### src/rtl/seq_divider.sv
`default_nettype none
// +----------------------------------------------------------------------------+
// | Module   : seq_divider                                                     |
// | Purpose  : Unsigned restoring divider, one quotient bit per clock.         |
// | Revision : 1.0  initial release                                            |
// +----------------------------------------------------------------------------+
module seq_divider #(
  parameter int BIT_DEPTH = 4
) (
  input  logic                 clk,
  input  logic                 reset,
  input  logic                 start,
  input  logic [BIT_DEPTH-1:0] dividend,
  input  logic [BIT_DEPTH-1:0] divisor,
  output logic [BIT_DEPTH-1:0] quotient,
  output logic [BIT_DEPTH-1:0] remainder,
  output logic                 busy,
  output logic                 done,
  output logic                 div_by_zero
);

  localparam int                 c_CNT_W     = $clog2(BIT_DEPTH + 1);
  localparam logic [c_CNT_W-1:0] c_LAST_STEP = c_CNT_W'(BIT_DEPTH - 1);

  typedef enum logic [1:0] {
    S_IDLE = 2'd0,
    S_RUN  = 2'd1,
    S_DONE = 2'd2
  } state_t;

  state_t               state_q, state_d;
  logic [BIT_DEPTH-1:0] rem_q, rem_d;
  logic [BIT_DEPTH-1:0] quo_q, quo_d;
  logic [BIT_DEPTH-1:0] dvs_q, dvs_d;
  logic [c_CNT_W-1:0]   cnt_q, cnt_d;
  logic                 dbz_q, dbz_d;

  logic                 w_accept;
  logic [BIT_DEPTH:0]   w_rem_shift;
  logic [BIT_DEPTH:0]   w_trial;

  // Since rem_q < dvs_q, the shifted value is below 2*dvs_q, so BIT_DEPTH+1
  // bits hold it and the trial MSB is a true sign bit.
  assign w_rem_shift = {rem_q, quo_q[BIT_DEPTH-1]};
  assign w_trial     = w_rem_shift - {1'b0, dvs_q};
  assign w_accept    = start && (state_q != S_RUN);

  always_comb begin
    state_d = state_q;
    rem_d   = rem_q;
    quo_d   = quo_q;
    dvs_d   = dvs_q;
    cnt_d   = cnt_q;
    dbz_d   = dbz_q;
    case (state_q)
      S_RUN: begin
        rem_d = w_trial[BIT_DEPTH] ? w_rem_shift[BIT_DEPTH-1:0] : w_trial[BIT_DEPTH-1:0];
        quo_d = {quo_q[BIT_DEPTH-2:0], ~w_trial[BIT_DEPTH]};
        cnt_d = cnt_q + c_CNT_W'(1);
        if (cnt_q == c_LAST_STEP) begin
          state_d = S_DONE;
        end
      end
      default: begin
        if (w_accept) begin
          cnt_d = '0;
          dvs_d = divisor;
          if (divisor == '0) begin
            quo_d   = '1;
            rem_d   = dividend;
            dbz_d   = 1'b1;
            state_d = S_DONE;
          end else begin
            quo_d   = dividend;
            rem_d   = '0;
            dbz_d   = 1'b0;
            state_d = S_RUN;
          end
        end
      end
    endcase
  end

  always_ff @(posedge clk) begin
    if (reset) begin
      state_q <= S_IDLE;
      rem_q   <= '0;
      quo_q   <= '0;
      dvs_q   <= '0;
      cnt_q   <= '0;
      dbz_q   <= 1'b0;
    end else begin
      state_q <= state_d;
      rem_q   <= rem_d;
      quo_q   <= quo_d;
      dvs_q   <= dvs_d;
      cnt_q   <= cnt_d;
      dbz_q   <= dbz_d;
    end
  end

  assign busy        = (state_q == S_RUN);
  assign done        = (state_q == S_DONE);
  assign quotient    = done ? quo_q : '0;
  assign remainder   = done ? rem_q : '0;
  assign div_by_zero = done & dbz_q;

endmodule
`default_nettype wire

### config.mk
export PLATFORM = asap7
export DESIGN_NAME = seq_divider
export DESIGN_NICKNAME = d
export VERILOG_FILES = /design/src/rtl/seq_divider.sv
export SDC_FILE = /design/constraint.sdc
export NUM_CORES = 1
export LEC_CHECK = 0
export BUFFER_PORTS_ARGS = -buffer_cell BUFx4_ASAP7_75t_R
export CORE_MARGIN = 2
export CORE_UTILIZATION = 56
export CORNER = BC
export DETAILED_ROUTE_END_ITERATION = 16
export GPL_ROUTABILITY_DRIVEN = 0
export PLACE_DENSITY = 0.81
export SLEW_MARGIN = 40
export SYNTH_ARGS = -nofsm -noshare
export SYNTH_HDL_FRONTEND = slang
export SYNTH_SLANG_ARGS = --single-unit
### constraint.sdc
# times in ps, capacitances in fF
create_clock -name clk -period 260 [get_ports clk]
set_clock_uncertainty 10 [all_clocks]
set_input_delay 13 -clock clk [delete_from_list [all_inputs] [get_ports clk]]
set_output_delay 13 -clock clk [all_outputs]
set_load 1 [all_outputs]
### asap7_excerpts/config.mk
# Some lines of asap7/config.mk
# The design's config.mk overrides what is set with ?=.
export DONT_USE_CELLS          = *x1p*_ASAP7* *xp*_ASAP7*
export DONT_USE_CELLS          += SDF* ICG*
export MIN_ROUTING_LAYER       ?= M2
export MIN_CLK_ROUTING_LAYER   ?= M4
export MAX_ROUTING_LAYER       ?= M7
### asap7_excerpts/tech.lef
# Some lines of asap7/lef/asap7_tech_1x_201209.lef
LAYER M1
  TYPE ROUTING ;
  DIRECTION VERTICAL ;
  PITCH 0.036 ;
  WIDTH 0.018 ;
END M1
LAYER M2
  TYPE ROUTING ;
  DIRECTION HORIZONTAL ;
  WIDTH 0.018 ;
  PITCH 0.045 0.036 ;
END M2
LAYER M3
  TYPE ROUTING ;
  DIRECTION VERTICAL ;
  PITCH 0.036 ;
  WIDTH 0.018 ;
END M3
LAYER M4
  TYPE ROUTING ;
  DIRECTION HORIZONTAL ;
  PITCH 0.048 ;
  WIDTH 0.024 ;
END M4
LAYER M5
  TYPE ROUTING ;
  DIRECTION VERTICAL ;
  PITCH 0.048 ;
  WIDTH 0.024 ;
END M5
LAYER M6
  TYPE ROUTING ;
  DIRECTION HORIZONTAL ;
  PITCH 0.064 ;
  WIDTH 0.032 ;
END M6
LAYER M7
  TYPE ROUTING ;
  DIRECTION VERTICAL ;
  PITCH 0.064 ;
  WIDTH 0.032 ;
  TYPE ROUTING ;
  DIRECTION VERTICAL ;
END M7
# Some lines of asap7/lef/asap7sc7p5t_28_R_1x_220121a.lef
SITE asap7sc7p5t
  CLASS CORE ;
  SIZE 0.054 BY 0.270 ;
END asap7sc7p5t
### asap7_excerpts/setRC.tcl
# Some lines of asap7/setRC.tcl
# Resistance in kohm and capacitance in fF, per um of wire. Final timing uses extracted values instead.
set_layer_rc -layer M2 -resistance 4.62311E-02 -capacitance 1.84542E-01
set_layer_rc -layer M3 -resistance 3.63251E-02 -capacitance 1.53955E-01
set_layer_rc -layer M4 -resistance 2.03083E-02 -capacitance 1.89434E-01
set_layer_rc -layer M5 -resistance 1.93005E-02 -capacitance 1.71593E-01
set_layer_rc -layer M6 -resistance 1.18619E-02 -capacitance 1.76146E-01
set_layer_rc -layer M7 -resistance 1.25311E-02 -capacitance 1.47030E-01
set_wire_rc -signal -resistance 3.23151E-02 -capacitance 1.73323E-01
set_wire_rc -clock -resistance 5.13971E-02 -capacitance 1.44549E-01
### asap7_excerpts/cells.lib
/* Excerpt of the cell library that the flow read, with its values unchanged. It holds, for a
   selection of cell families, the type with the most instances after synthesis of the first run. It
   also covers part of the worst setup path after layout of the first run. Some of that path's arcs
   have their delay table, in full. Of an arc's conditions, only those that set its delay on the
   path are kept. Units and nominal conditions, the same in each file, are given once. Everything
   else is left out. */
/* asap7/lib/NLDM/asap7sc7p5t_AO_RVT_FF_nldm_211120.lib.gz */
library (asap7sc7p5t_AO_RVT_FF_nldm_211120) {
  delay_model : table_lookup;
  capacitive_load_unit (1,ff);
  leakage_power_unit : "1pW";
  time_unit : "1ps";
  voltage_unit : "1V";
  input_threshold_pct_fall : 50;
  input_threshold_pct_rise : 50;
  nom_temperature : 0;
  nom_voltage : 0.77;
  output_threshold_pct_fall : 50;
  output_threshold_pct_rise : 50;
  slew_lower_threshold_pct_fall : 10;
  slew_lower_threshold_pct_rise : 10;
  slew_upper_threshold_pct_fall : 90;
  slew_upper_threshold_pct_rise : 90;
  operating_conditions (PVT_0P77V_0C) {
    process : 1;
    temperature : 0;
    voltage : 0.77;
  }
  lu_table_template (delay_template_7x7_x1) {
    variable_1 : input_net_transition;
    variable_2 : total_output_net_capacitance;
  }
  cell (AO221x2_ASAP7_75t_R) {
    area : 0.16038;
    pin (Y) {
      direction : output;
      function : "(A1 * A2) + (B1 * B2) + (C)";
      timing () {
        related_pin : "C";
        timing_sense : positive_unate;
        timing_type : combinational;
        when : "(A1 * !A2 * !B1 * !B2)";
        cell_rise (delay_template_7x7_x1) {
          index_1 ("5, 10, 20, 40, 80, 160, 320");
          index_2 ("1.44, 2.88, 5.76, 11.52, 23.04, 46.08, 92.16");
          values ( \
            "15.7891, 18.2479, 22.4939, 30.3373, 45.6087, 75.9838, 136.641", \
            "17.3737, 19.8283, 24.1346, 31.9724, 47.2223, 77.6203, 138.269", \
            "20.392, 22.8311, 27.071, 34.926, 50.2042, 80.5945, 141.252", \
            "25.2008, 27.6933, 31.9992, 39.8887, 55.1805, 85.5577, 146.226", \
            "31.5062, 34.182, 38.5503, 46.4678, 61.8516, 92.1894, 152.877", \
            "39.5774, 42.5235, 47.1447, 55.1648, 70.4532, 100.846, 161.828", \
            "49.4332, 52.8151, 57.9137, 66.1946, 81.5256, 111.844, 172.431" \
          );
        }
      }
    }
    pin (A1) {
      direction : input;
      capacitance : 0.523944;
      rise_capacitance : 0.516695;
      fall_capacitance : 0.523944;
    }
    pin (A2) {
      direction : input;
      capacitance : 0.489429;
      rise_capacitance : 0.487333;
      fall_capacitance : 0.489429;
    }
    pin (B1) {
      direction : input;
      capacitance : 0.570629;
      rise_capacitance : 0.570541;
      fall_capacitance : 0.570629;
    }
    pin (B2) {
      direction : input;
      capacitance : 0.537131;
      rise_capacitance : 0.537131;
      fall_capacitance : 0.532441;
    }
    pin (C) {
      direction : input;
      capacitance : 0.533998;
      rise_capacitance : 0.526702;
      fall_capacitance : 0.533998;
    }
  }
}
/* asap7/lib/NLDM/asap7sc7p5t_INVBUF_RVT_FF_nldm_220122.lib.gz */
library (asap7sc7p5t_INVBUF_RVT_FF_nldm_211120) {
  lu_table_template (delay_template_7x7_x1) {
    variable_1 : input_net_transition;
    variable_2 : total_output_net_capacitance;
  }
  cell (INVx1_ASAP7_75t_R) {
    area : 0.04374;
    leakage_power () {
      value : 32.6162;
    }
    pin (Y) {
      direction : output;
      function : "!A";
      timing () {
        related_pin : "A";
        timing_sense : negative_unate;
        timing_type : combinational;
        cell_rise (delay_template_7x7_x1) {
          index_1 ("5, 10, 20, 40, 80, 160, 320");
          index_2 ("0.72, 1.44, 2.88, 5.76, 11.52, 23.04, 46.08");
          values ( \
            "5.14806, 7.10554, 10.9386, 18.4988, 33.611, 63.8098, 124.057", \
            "6.61307, 8.77241, 12.5882, 20.1878, 35.2695, 65.3812, 125.717", \
            "8.68634, 11.5546, 16.0743, 23.6779, 38.7117, 68.7532, 129.057", \
            "11.5826, 15.3862, 21.4407, 30.6086, 45.8807, 76.0423, 136.01", \
            "15.5679, 20.7902, 28.861, 41.2033, 59.6935, 89.9615, 149.886", \
            "21.3729, 28.3053, 39.0587, 55.8996, 80.5968, 117.616, 178.899", \
            "30.1036, 39.2435, 53.6985, 75.924, 109.691, 159.007, 233.942" \
          );
        }
      }
    }
    pin (A) {
      direction : input;
      capacitance : 0.683716;
      rise_capacitance : 0.683678;
      fall_capacitance : 0.683716;
    }
  }
}
/* asap7/lib/NLDM/asap7sc7p5t_SIMPLE_RVT_FF_nldm_211120.lib.gz */
library (asap7sc7p5t_SIMPLE_RVT_FF_nldm_250407) {
  lu_table_template (delay_template_7x7) {
    variable_1 : input_net_transition;
    variable_2 : total_output_net_capacitance;
  }
  cell (AND3x1_ASAP7_75t_R) {
    area : 0.08748;
    cell_leakage_power : 64.4823;
    leakage_power () {
      value : 64.4823;
    }
    pin (Y) {
      direction : output;
      function : "(A * B * C)";
    }
    pin (A) {
      direction : input;
      capacitance : 0.653322;
      rise_capacitance : 0.652422;
      fall_capacitance : 0.653322;
    }
    pin (B) {
      direction : input;
      capacitance : 0.612447;
      rise_capacitance : 0.612447;
      fall_capacitance : 0.601276;
    }
    pin (C) {
      direction : input;
      capacitance : 0.645417;
      rise_capacitance : 0.645417;
      fall_capacitance : 0.633478;
    }
  }
  cell (NAND2x1_ASAP7_75t_R) {
    area : 0.08748;
    cell_leakage_power : 73.0228;
    leakage_power () {
      value : 73.0228;
    }
    pin (Y) {
      direction : output;
      function : "(!A) + (!B)";
    }
    pin (A) {
      direction : input;
      capacitance : 1.07898;
      rise_capacitance : 1.07898;
      fall_capacitance : 1.04531;
    }
    pin (B) {
      direction : input;
      capacitance : 1.08055;
      rise_capacitance : 1.07894;
      fall_capacitance : 1.08055;
    }
  }
  cell (NOR2x1_ASAP7_75t_R) {
    area : 0.08748;
    cell_leakage_power : 45.8729;
    leakage_power () {
      value : 45.8729;
    }
    pin (Y) {
      direction : output;
      function : "(!A * !B)";
      timing () {
        related_pin : "A";
        timing_sense : negative_unate;
        timing_type : combinational;
        cell_fall (delay_template_7x7) {
          index_1 ("5, 10, 20, 40, 80, 160, 320");
          index_2 ("0.72, 1.44, 2.88, 5.76, 11.52, 23.04, 46.08");
          values ( \
            "6.96654, 8.75091, 12.1944, 18.948, 32.341, 59.0431, 112.399", \
            "8.47459, 10.2766, 13.7406, 20.5226, 33.9263, 60.629, 113.963", \
            "10.7685, 13.0528, 16.8839, 23.7075, 37.1277, 63.8568, 117.242", \
            "13.8616, 16.8677, 21.8466, 29.9675, 43.6113, 70.3589, 123.718", \
            "18.0619, 21.9238, 28.4973, 39.1519, 55.9191, 83.3349, 136.721", \
            "23.8376, 28.8276, 37.3514, 51.4132, 73.4674, 107.691, 162.808", \
            "31.9482, 38.4618, 49.5851, 67.7862, 96.8577, 141.957, 211.3" \
          );
        }
      }
    }
    pin (A) {
      direction : input;
      capacitance : 1.08944;
      rise_capacitance : 1.05275;
      fall_capacitance : 1.08944;
    }
    pin (B) {
      direction : input;
      capacitance : 1.10419;
      rise_capacitance : 1.10419;
      fall_capacitance : 1.10223;
    }
  }
}
/* asap7/lib/NLDM/asap7sc7p5t_SEQ_RVT_FF_nldm_220123.lib */
library (asap7sc7p5t_SEQ_RVT_FF_nldm_220123) {
  cell (DFFHQNx1_ASAP7_75t_R) {
    area : 0.2916;
    leakage_power () {
      value : 150.698;
    }
    pin (QN) {
      direction : output;
      function : "IQN";
    }
    pin (CLK) {
      direction : input;
      capacitance : 0.52201;
      rise_capacitance : 0.517449;
      fall_capacitance : 0.52201;
    }
    pin (D) {
      direction : input;
      capacitance : 0.62135;
      rise_capacitance : 0.62135;
      fall_capacitance : 0.619256;
    }
    ff (IQN,IQNN) {
      clocked_on : "CLK";
      next_state : "!D";
    }
  }
}
* The excerpt's cells in the synthesized netlist of the first run *
instances and area
  library cell                   count  area (um2)
  DFFHQNx1                       18     5.249
  AND3x1                         17     1.487
  INVx1                          12     0.525
  NAND2x1                        9      0.787
  NOR2x1                         8      0.700
  AO221x2                        2      0.321
  types not in the excerpt (28)  65     7.523
  all cells                      131    16.592

* Worst setup path after layout of the first run, arc by arc *
With extracted wires. A load is pins plus wire; the timer also models wire resistance, so a delay can differ from the table's value at that load.

start of the path
  kind = reg2reg
  launch clock arrival = 33.4 ps

arcs
  library cell  timing arc  transitions   wire delay to the input (ps)  slew at the input (ps)  load capacitance (fF)  cell delay (ps)  arrival at the output (ps)
  DFFHQNx1      CLK to QN   rise to fall  0.0                           23.5                    2.21                   43.7             77.1
  INVx1         A to Y      fall to rise  0.1                           21.8                    3.35                   17.7             95.0
  NOR2x1        A to Y      rise to fall  0.2                           24.7                    2.42                   16.7             111.9
  FAx1          CI to CON   fall to rise  0.1                           19.6                    3.59                   33.1             145.1
  AO21x1        B to Y      rise to rise  0.1                           56.3                    0.60                   17.9             163.1
  AO221x2       B1 to Y     rise to rise  0.0                           7.8                     4.49                   27.3             190.3
  AND5x1        E to Y      rise to rise  0.2                           20.7                    0.59                   30.7             221.3
  AO221x2       C to Y      rise to rise  0.0                           12.8                    0.67                   16.9             238.2

end of the path
  arrival = 238.2 ps
  data required time = 278.2 ps
  path slack = 39.9 ps

==> results of run 1 <==
-- state kept, by name, indices dropped and copies added, names as in the netlist --
signal and count:
dvs_q 4, quo_q 4, rem_q 4, cnt_q 3
state_q 2, dbz_q 1
-- worst max-delay path: cells and delay by family, from the launching register on --
kind	cells	cell delay, ps
AND/OR/NAND/NOR	2	47
adder cells (fa/ha/maj)	1	33
flip-flops	1	44
AO/OA/AOI/OAI	3	62
buffers and inverters	1	18
-- cells by family (layout without fill, tap and decap cells) --
logic type,Yosys count,count (layout),synth area share [%]
AOI/OAI and AO/OA,38,38,27.8
xor gates and xnor gates,2,2,1.93
adders and majority gates,3,3,3.25
buffers and inverters,26,54,11.3
DFF,18,18,31.6
and+or+nand+nor,44,44,24.1
-- per-layer routing --
| layer | wire (um) | part of all wire, % | vias to the layer above |
|---|---|---|---|
| M1 | - | - | 520 |
| M2 | 122 | 37 | 653 |
| M3 | 161 | 48 | 87 |
| M4 | 34 | 10 | 16 |
| M5 | 16 | 4.8 | 0 |
| M6 | 0 | 0 | 0 |
| M7 | 0 | 0 | - |
-- final timing paths --
check,from,to,slack (ps),depth (start not counted)
setup / recovery,quo_q[3],rem_q[2],40,7
setup reg to reg,quo_q[3],rem_q[2],40,7
hold / removal,dividend[1],quo_q[1],2,4
hold reg to reg,cnt_q[2],cnt_q[2],37,2
-- cell type report --
| cell class | instances | area (um^2) |
|---|---|---|
| multi-input cells | 87 | 9.46 |
| fillers | 179 | 7.29 |
| flip-flops and latches | 18 | 5.25 |
| repair buffers | 32 | 2.97 |
| well taps | 38 | 1.11 |
| inverters | 18 | 1.01 |
| clock buffers | 4 | 0.335 |
-- synth_stat cells (all sizes together) --
cell type,number,area share (%)
DFFHQN,18,32
INV,18,6.1
AND3,17,9.0
NAND2,9,4.7
BUF,8,5.3
NOR2,8,4.2
AO21,7,3.7
OA211,7,4.9
AO221,5,4.6
AO32,5,3.5
AOI21,4,2.8
OA21,4,2.5
OR3,3,1.6
AND5,2,1.4
AOI211,2,2.1
FA,2,2.5
OAI21,2,1.4
OR4,2,1.3
AND2,1,0.53
AND4,1,0.62
AO31,1,1.4
MAJ,1,0.79
OA22,1,0.88
OR2,1,0.70
XNOR2,1,0.97
XOR2,1,0.97
-- power by group through the flow --
stage | sequential [mW] | combinational (mW) | clock [mW]
after floorplan | 0.125 | 0.0607 | 0
after global placement | 0.128 | 0.0664 | 0
after detailed placement | 0.128 | 0.0671 | 0
after CTS | 0.124 | 0.0704 | 0.0596
after global routing | 0.124 | 0.0737 | 0.0637
final | 0.124 | 0.0703 | 0.0593
==> results.md, run 1 <==
- Status: complete, no violations
- Setup violations, final: 0
- Worst path slowest cell: DFFHQNx1
- TritonCTS Buffers: 3
- CTS root buffer: BUFx2
- Crit-path most repeated cell: AO221x2
- Hold_buf cts: 9
- Yosys reg bits: 18
- Actual slew at the worst max-slew pin: 93.5 ps
- Worst Path Max Fanout: 5
- Critical path, cell by cell: INVx1 > NOR2x1 > FAx1 > AO21x1 > AO221x2 > AND5x1 > AO221x2
- Grt M3 use: 9.34%
- Die area: 89.2 um^2
- M2 usage: 10.1%
- Layout Cells excl Fill: 197
- Crit path DAT: 238 ps
- VDD IR-drop max: 5.67 mV
- DRT Pass-1 Iters: 2
- Sequential power share: 48.8%
- Final HPWL DP: 258 um
- Number of port buffers: 21
- Critical path startpoint category: register
- Overall Power: 0.253 mW
- Final Hold Vio Count: 0
- Leakage power: 12.2 nW
- Die Y-Extent: 9.44 um
- GRT busiest layer: M2
- Worst Setup End Kind: register
- Antenna cells: 0
- Combinational Power Share: 27.8%
- Max cap viols: 0
- Worst-path clk slew: 24 ps
- Syn nets: 144
- Num ports: 22
- Clock Tree Buf Depth: 2
- Row Count: 19
- DP Worst Slack: 36.4 ps
- Placed cell area: 19.1 um^2
- Switching part of the total power: 31.3%
- Worst Slack Setup Final: 39.9 ps
- Register area share after synthesis: 31.6%
- Gr ovfl total: 0
- Via count of the first global-routing pass: 1,235
- Pins over their slew limit: 0
- Final min period: 220 ps
- # DRC: 0
- Skew-Pair Late Insertion Delay: 34 ps
- Total track usage: 4.76%
- Htree depth: 1
- Starting Density: 60.5%
- Area Growth Syn to Fin: 21.4%
- Commonest non-fill, non-tap cell in the layout: BUFx4
- Slew headroom: 70.8%
- Final Core Density: 73.4%
- HP Class: primary input to register
- Critical path required time: 278 ps
- First-pass GRT wire length: 560 um
- DR vias/cell: 6.48
- Mapped Area: 16.6 um^2
- Clock group share of total power: 23.4%
- Design Area, Final: 20.1 um^2
- Cell internal pwr: 0.174 mW
- Post-Syn Area per Cell: 0.127 um^2
- TritonCTS clock tree: built
- Net Switching: 0.0794 mW
- Inst Count DP: 184
- Final hold slack: 1.71 ps
- DRT Wirelength: 334 um
- DR vias: 1,276
- Wire per inst: 1.70 um
- Final nets: 173
- Chip width: 9.44 um
- Pin count of the biggest net entering global routing: 23
- Max stage delay on crit path: 44 ps
- Kind of critical path: register to register
- Pwr Density: 12,600 nW/um^2
- Share of layout cells above drive strength 1: 39.6%
- Syn. warnings: 1
- DRT iter0 DRCs: 26
- Clock Sinks: 18
- Netlist cell types: 34
- Cts repair resizes: 0
- FMAX: 4.54 GHz
- RSZ-0062 raised after global routing: no
- Setup Fix Bufs, Post-CTS: 0
- Core region area: 27.4 um^2
- Grt M4 use: 2.10%
- Setup tns final: 0 ps
- Post-detailed-route count of antenna-violating nets: 0
- Commonest cells after routing, fill and taps aside: BUFx4, DFFHQNx1, AND3x1, INVx1, BUFx2
- Tcrit/Tclk final: 84.6%
- Post-Syn Instances: 131
(Power assumes the default switching activity.)
==> inputs of run 2 (changes only) <==
--- a/config.mk
+++ b/config.mk
@@ -6,12 +6,13 @@
 export NUM_CORES = 1
 export LEC_CHECK = 0
 export BUFFER_PORTS_ARGS = -buffer_cell BUFx4_ASAP7_75t_R
+export CORE_ASPECT_RATIO = 0.5
 export CORE_MARGIN = 2
-export CORE_UTILIZATION = 56
+export CORE_UTILIZATION = 50
 export CORNER = BC
 export DETAILED_ROUTE_END_ITERATION = 16
 export GPL_ROUTABILITY_DRIVEN = 0
-export PLACE_DENSITY = 0.81
+export PLACE_DENSITY = 0.76
 export SLEW_MARGIN = 40
 export SYNTH_ARGS = -nofsm -noshare
 export SYNTH_HDL_FRONTEND = slang
==> constraint.sdc (replaced) <==
# times in ps, capacitances in fF
create_clock -name clk -period 180 [get_ports clk]
set_clock_uncertainty 10 [all_clocks]
set_input_delay 9 -clock clk [delete_from_list [all_inputs] [get_ports clk]]
set_output_delay 9 -clock clk [all_outputs]
set_load 1 [all_outputs]
==> results.md, run 2 (synthesis results as in run 1) <==
- Status: finished with violations
- Failing checks: negative setup slack
- Final HPWL DP: 295 um
- Worst Slack Setup Final: -26.0 ps
- Pins over their slew limit: 0
- Chip width: 12.1 um
- Pin count of the biggest net entering global routing: 14
- HP Class: primary input to register
- Num ports: 22
- Antenna cells: 0
- Actual slew at the worst max-slew pin: 57.2 ps
- Row Count: 14
- Max cap viols: 0
- DR vias: 1,432
- Number of port buffers: 21
- TritonCTS clock tree: built
- Worst-path clk slew: 22 ps
- RSZ-0062 raised after global routing: yes
- Clock Sinks: 18
- Critical path required time: 198 ps
- CTS root buffer: BUFx2
- M2 WL: 147 um
- Largest regs: dvs_q: 4 flops, quo_q: 4 flops, rem_q: 4 flops
- DRT Pass-1 Iters: 3
- VDD IR-drop max: 3.70 mV
- Setup violations, final: 5
- # DRC: 0
- TritonCTS Buffers: 3
- Wire per inst: 1.81 um
- Final nets: 199
- First-pass GRT wire length: 619 um
- Share of layout cells above drive strength 1: 51.1%
- Setup tns final: -122 ps
- FMAX: 4.86 GHz
- DRT iter0 DRCs: 26
- Gr ovfl total: 0
- Routed wl M4: 43 um
- Skew-Pair Late Insertion Delay: 33 ps
- Slew headroom: 82.1%
- Worst Path Max Fanout: 3
- Filler instances: 177
- Worst Setup End Kind: register
- Design Area, Final: 22.3 um^2
- Final Hold Vio Count: 0
- Placed cell area: 20.1 um^2
- Clock Tree Buf Depth: 2
- Pwr Density: 16,800 nW/um^2
- Starting Density: 54.6%
- Critical path startpoint category: register
- Area Growth Syn to Fin: 34.3%
- Kind of critical path: register to register
- Crit path DAT: 224 ps
- DRT Wirelength: 384 um
- Htree depth: 1
- Leakage power: 15.0 nW
- Core region area: 30.4 um^2
- Overall Power: 0.374 mW
- Final min period: 206 ps
- WL M3: 176 um
- Die Y-Extent: 8.07 um
- Total track usage: 4.80%
- Post-detailed-route count of antenna-violating nets: 0
- Die area: 98.1 um^2
- Via count of the first global-routing pass: 1,316
- DR vias/cell: 6.75
- Tcrit/Tclk final: 114%
- Commonest cells after routing, fill and taps aside: BUFx4, BUFx3, AND3x1, BUFx2, DFFHQNx1
run 2: worst paths after layout:
| path | from | end | slack [ps] | depth (start not counted) |
|---|---|---|---|---|
| min reg2reg | cnt_q[2] | cnt_q[2] | 39 | 2 |
| max | quo_q[3] | rem_q[3] | -26 | 8 |
| max reg2reg | quo_q[3] | rem_q[3] | -26 | 8 |
| min | divisor[0] | dvs_q[0] | 1 | 3 |
run 2: worst max-delay path: stages, from the launching register on:
cell and delay, ps:
DFFHQNx1 44, INVx2 10, NOR2x2 11, FAx1 26, FAx1 27, XNOR2x2 31
NOR2x1 9, AO31x2 18, AO221x1 14
run 2: timing repair:
item / 4_1_cts / 5_1_grt
hold buffers: 11 / 3
cloned: 0 / 0
pin swaps: 1 / 2
gates resized for setup: 6 / 3
setup buffers: 4 / 4
endpoints found under the hold margin: 10 / 3
setup endpoints to repair: 11 / 9
run 2: per-stage QoR:
stage,util [%],setup WS [ps],instances,hold slack [ps]
floorplan,-,-28.0,131,4.92
global placement,66.3,-25.7,188,16.6
detailed placement,66.3,-30.0,188,16.4
CTS,71.4,-26.0,206,0.448
global route,73.3,-34.1,212,0.0657
finish,73.3,-26.0,212,1.30
run 2: cell type report:
type | count | area [um^2] | share of cell area (%)
inverters | 18 | 1.04 | 4.65
multi-input cells | 87 | 9.64 | 43.3
well taps | 28 | 0.816 | 3.66
clock buffers | 3 | 0.219 | 0.982
flip-flops and latches | 18 | 5.28 | 23.7
repair buffers | 58 | 5.29 | 23.8
run 2: report_power, final:
part | switching (mW) | leakage [nW] | internal [mW]
clock network | 0.0462 | 0.130 | 0.0228
registers | 0.0121 | 3.00 | 0.165
logic | 0.0604 | 11.9 | 0.0677
total | 0.119 | 15.0 | 0.255
run 2: metal layers:
| layer | up-vias | global-route usage [%] | share of wire [%] |
|---|---|---|---|
| M1 | 571 | - | - |
| M2 | 757 | 10.6 | 38 |
| M3 | 89 | 9.34 | 46 |
| M4 | 15 | 1.69 | 11 |
| M5 | 0 | 1.59 | 4.2 |
| M6 | 0 | 0 | 0 |
| M7 | - | 0 | 0 |
==> inputs of run 3 (changes only) <==
--- a/config.mk
+++ b/config.mk
@@ -17,3 +17,4 @@
 export SYNTH_ARGS = -nofsm -noshare
 export SYNTH_HDL_FRONTEND = slang
 export SYNTH_SLANG_ARGS = --single-unit
+export TNS_END_PERCENT = 5
==> results.md, run 3 (synthesis results as in run 1) <==
- DRT Pass-1 Iters: 4
- Leakage power: 13.5 nW
- Wire per inst: 1.80 um
- Core region area: 30.4 um^2
- GRT busiest layer: M2
- Worst r2r dst: rem_q[2]
- Max stage delay on crit path: 44 ps
- Worst hold stages: 3
- Antenna cells: 0
- Final nets: 189
- Worst Path Max Fanout: 5
- FMAX: 4.84 GHz
- DRT iter0 DRCs: 52
- Share of layout cells above drive strength 1: 46.3%
- Gr ovfl total: 0
- Pins over their slew limit: 0
- Commonest cells after routing, fill and taps aside: BUFx4, BUFx2, DFFHQNx1, AND3x1
- Grt M3 use: 8.47%
- Filler instances: 177
- Layout Cells excl Fill: 203
- RSZ-0062 raised after global routing: yes
- VDD IR-drop max: 3.57 mV
- M2 usage: 10.9%
- Worst-path clk slew: 23 ps
- Actual slew at the worst max-slew pin: 72.8 ps
- Clock Tree Buf Depth: 2
- TritonCTS Buffers: 3
- Min-Delay Endpoint: dvs_q[2]
- Slew headroom: 77.2%
- Max cap viols: 0
- Final hold slack: 0.861 ps
- Total track usage: 4.61%
- HP Class: primary input to register
- Number of port buffers: 21
- DR vias: 1,404
- Clock Sinks: 18
- Cts repair resizes: 0
- DR vias/cell: 6.92
- Pin count of the biggest net entering global routing: 18
- Critical path required time: 197 ps
- Post-detailed-route count of antenna-violating nets: 0
- TritonCTS clock tree: built
- Crit path DAT: 223 ps
- Starting Density: 54.6%
- Die area: 98.1 um^2
- Setup tns final: -191 ps
- Skew-Pair Late Insertion Delay: 34 ps
- Crit-path most repeated cell: AO221x2
- Worst Slack Setup Final: -26.5 ps
- Final Hold Vio Count: 0
- R2r setup slk: -27 ps
- Htree depth: 1
- Largest regs: dvs_q: 4 flops, quo_q: 4 flops, rem_q: 4 flops
- Chip width: 12.1 um
- Final min period: 207 ps
- R2R cell count: 7
- Commonest non-fill, non-tap cell in the layout: BUFx4
- Failing checks: negative setup slack
- Hold_sp: divisor[2]
- Pwr Density: 17,900 nW/um^2
- Critical path startpoint category: register
- Worst reg2reg startpoint: quo_q[3]
- Setup Fix Bufs, Post-CTS: 0
- Area Growth Syn to Fin: 28.3%
- Worst path slowest cell: DFFHQNx1
- Die Y-Extent: 8.07 um
- Critical path, cell by cell: INVx2 > NOR2x2 > FAx1 > AO21x1 > AO221x2 > NAND2x1 > AO221x2
- Worst Setup End Kind: register
- Placed cell area: 19.9 um^2
- First-pass GRT wire length: 592 um
- DRT Wirelength: 365 um
- Num ports: 22
- Status: finished with violations
- Via count of the first global-routing pass: 1,280
- CTS root buffer: BUFx2
- Design Area, Final: 21.3 um^2
- Final HPWL DP: 279 um
- Setup violations, final: 11
- Kind of critical path: register to register
- # DRC: 0
- Grt M4 use: 1.33%
- Row Count: 14
- Inst Count DP: 184
- Tcrit/Tclk final: 115%
==> run 3: timing repair <==
item,CTS,global route
hold buffers,14,1
endpoints found under the hold margin,10,1
setup endpoints to repair,10,16
cloned,0,0
pin swaps,0,1
==> run 3: how the worst max path moves through the flow <==
| stage | start | cells past startpoint | endpoint |
|---|---|---|---|
| floorplan | quo_q[3] | 7 | rem_q[3] |
| global placement | quo_q[3] | 7 | rem_q[2] |
| detailed placement | quo_q[3] | 7 | rem_q[2] |
| CTS | quo_q[3] | 7 | rem_q[2] |
| global route | quo_q[3] | 7 | rem_q[2] |
| finish | quo_q[3] | 7 | rem_q[2] |
==> run 3: cell type report <==
type / instances / area [um^2] / share of cell area (%)
Clock buffer: 4 / 0.335 / 1.58
Inverter: 18 / 1.02 / 4.79
Multi-Input combinational cell: 87 / 9.52 / 44.7
Sequential cell: 18 / 5.25 / 24.7
Tap cell: 28 / 0.816 / 3.84
Timing Repair Buffer: 48 / 4.34 / 20.4
==> run 3: worst max-delay path: cells and delay by family, from the launching register on <==
family                     cells  cell delay, ps
and+or+nand+nor                2              29
adders and majority gates      1              25
AOI/OAI and AO/OA              3              78
buffers and inverters          1              10
DFF                            1              44
==> run 3: routing by layer <==
layer | routed length (um) | vias up
M7 | 0 | -
M4 | 29 | 12
M5 | 14 | 0
M2 | 149 | 767
M3 | 171 | 73
M6 | 0 | 0
M1 | - | 552
==> run 3: per-stage QoR <==
step           total power [mW]  util, %  worst slack, ps
2_1_floorplan             0.270        -            -28.0
3_3_place_gp              0.292     65.3            -25.8
3_5_place_dp              0.293     65.3            -28.0
4_1_cts                   0.380     69.8            -26.2
5_1_grt                   0.391     70.0            -32.1
6_report                  0.380     70.0            -26.5
==> run 3: power by group <==
part	internal, mW	switching (mW)	total [mW]
Sequential	0.164	0.0124	0.177
Clock	0.0360	0.0499	0.0859
Combinational	0.0606	0.0571	0.118
Total	0.261	0.119	0.380
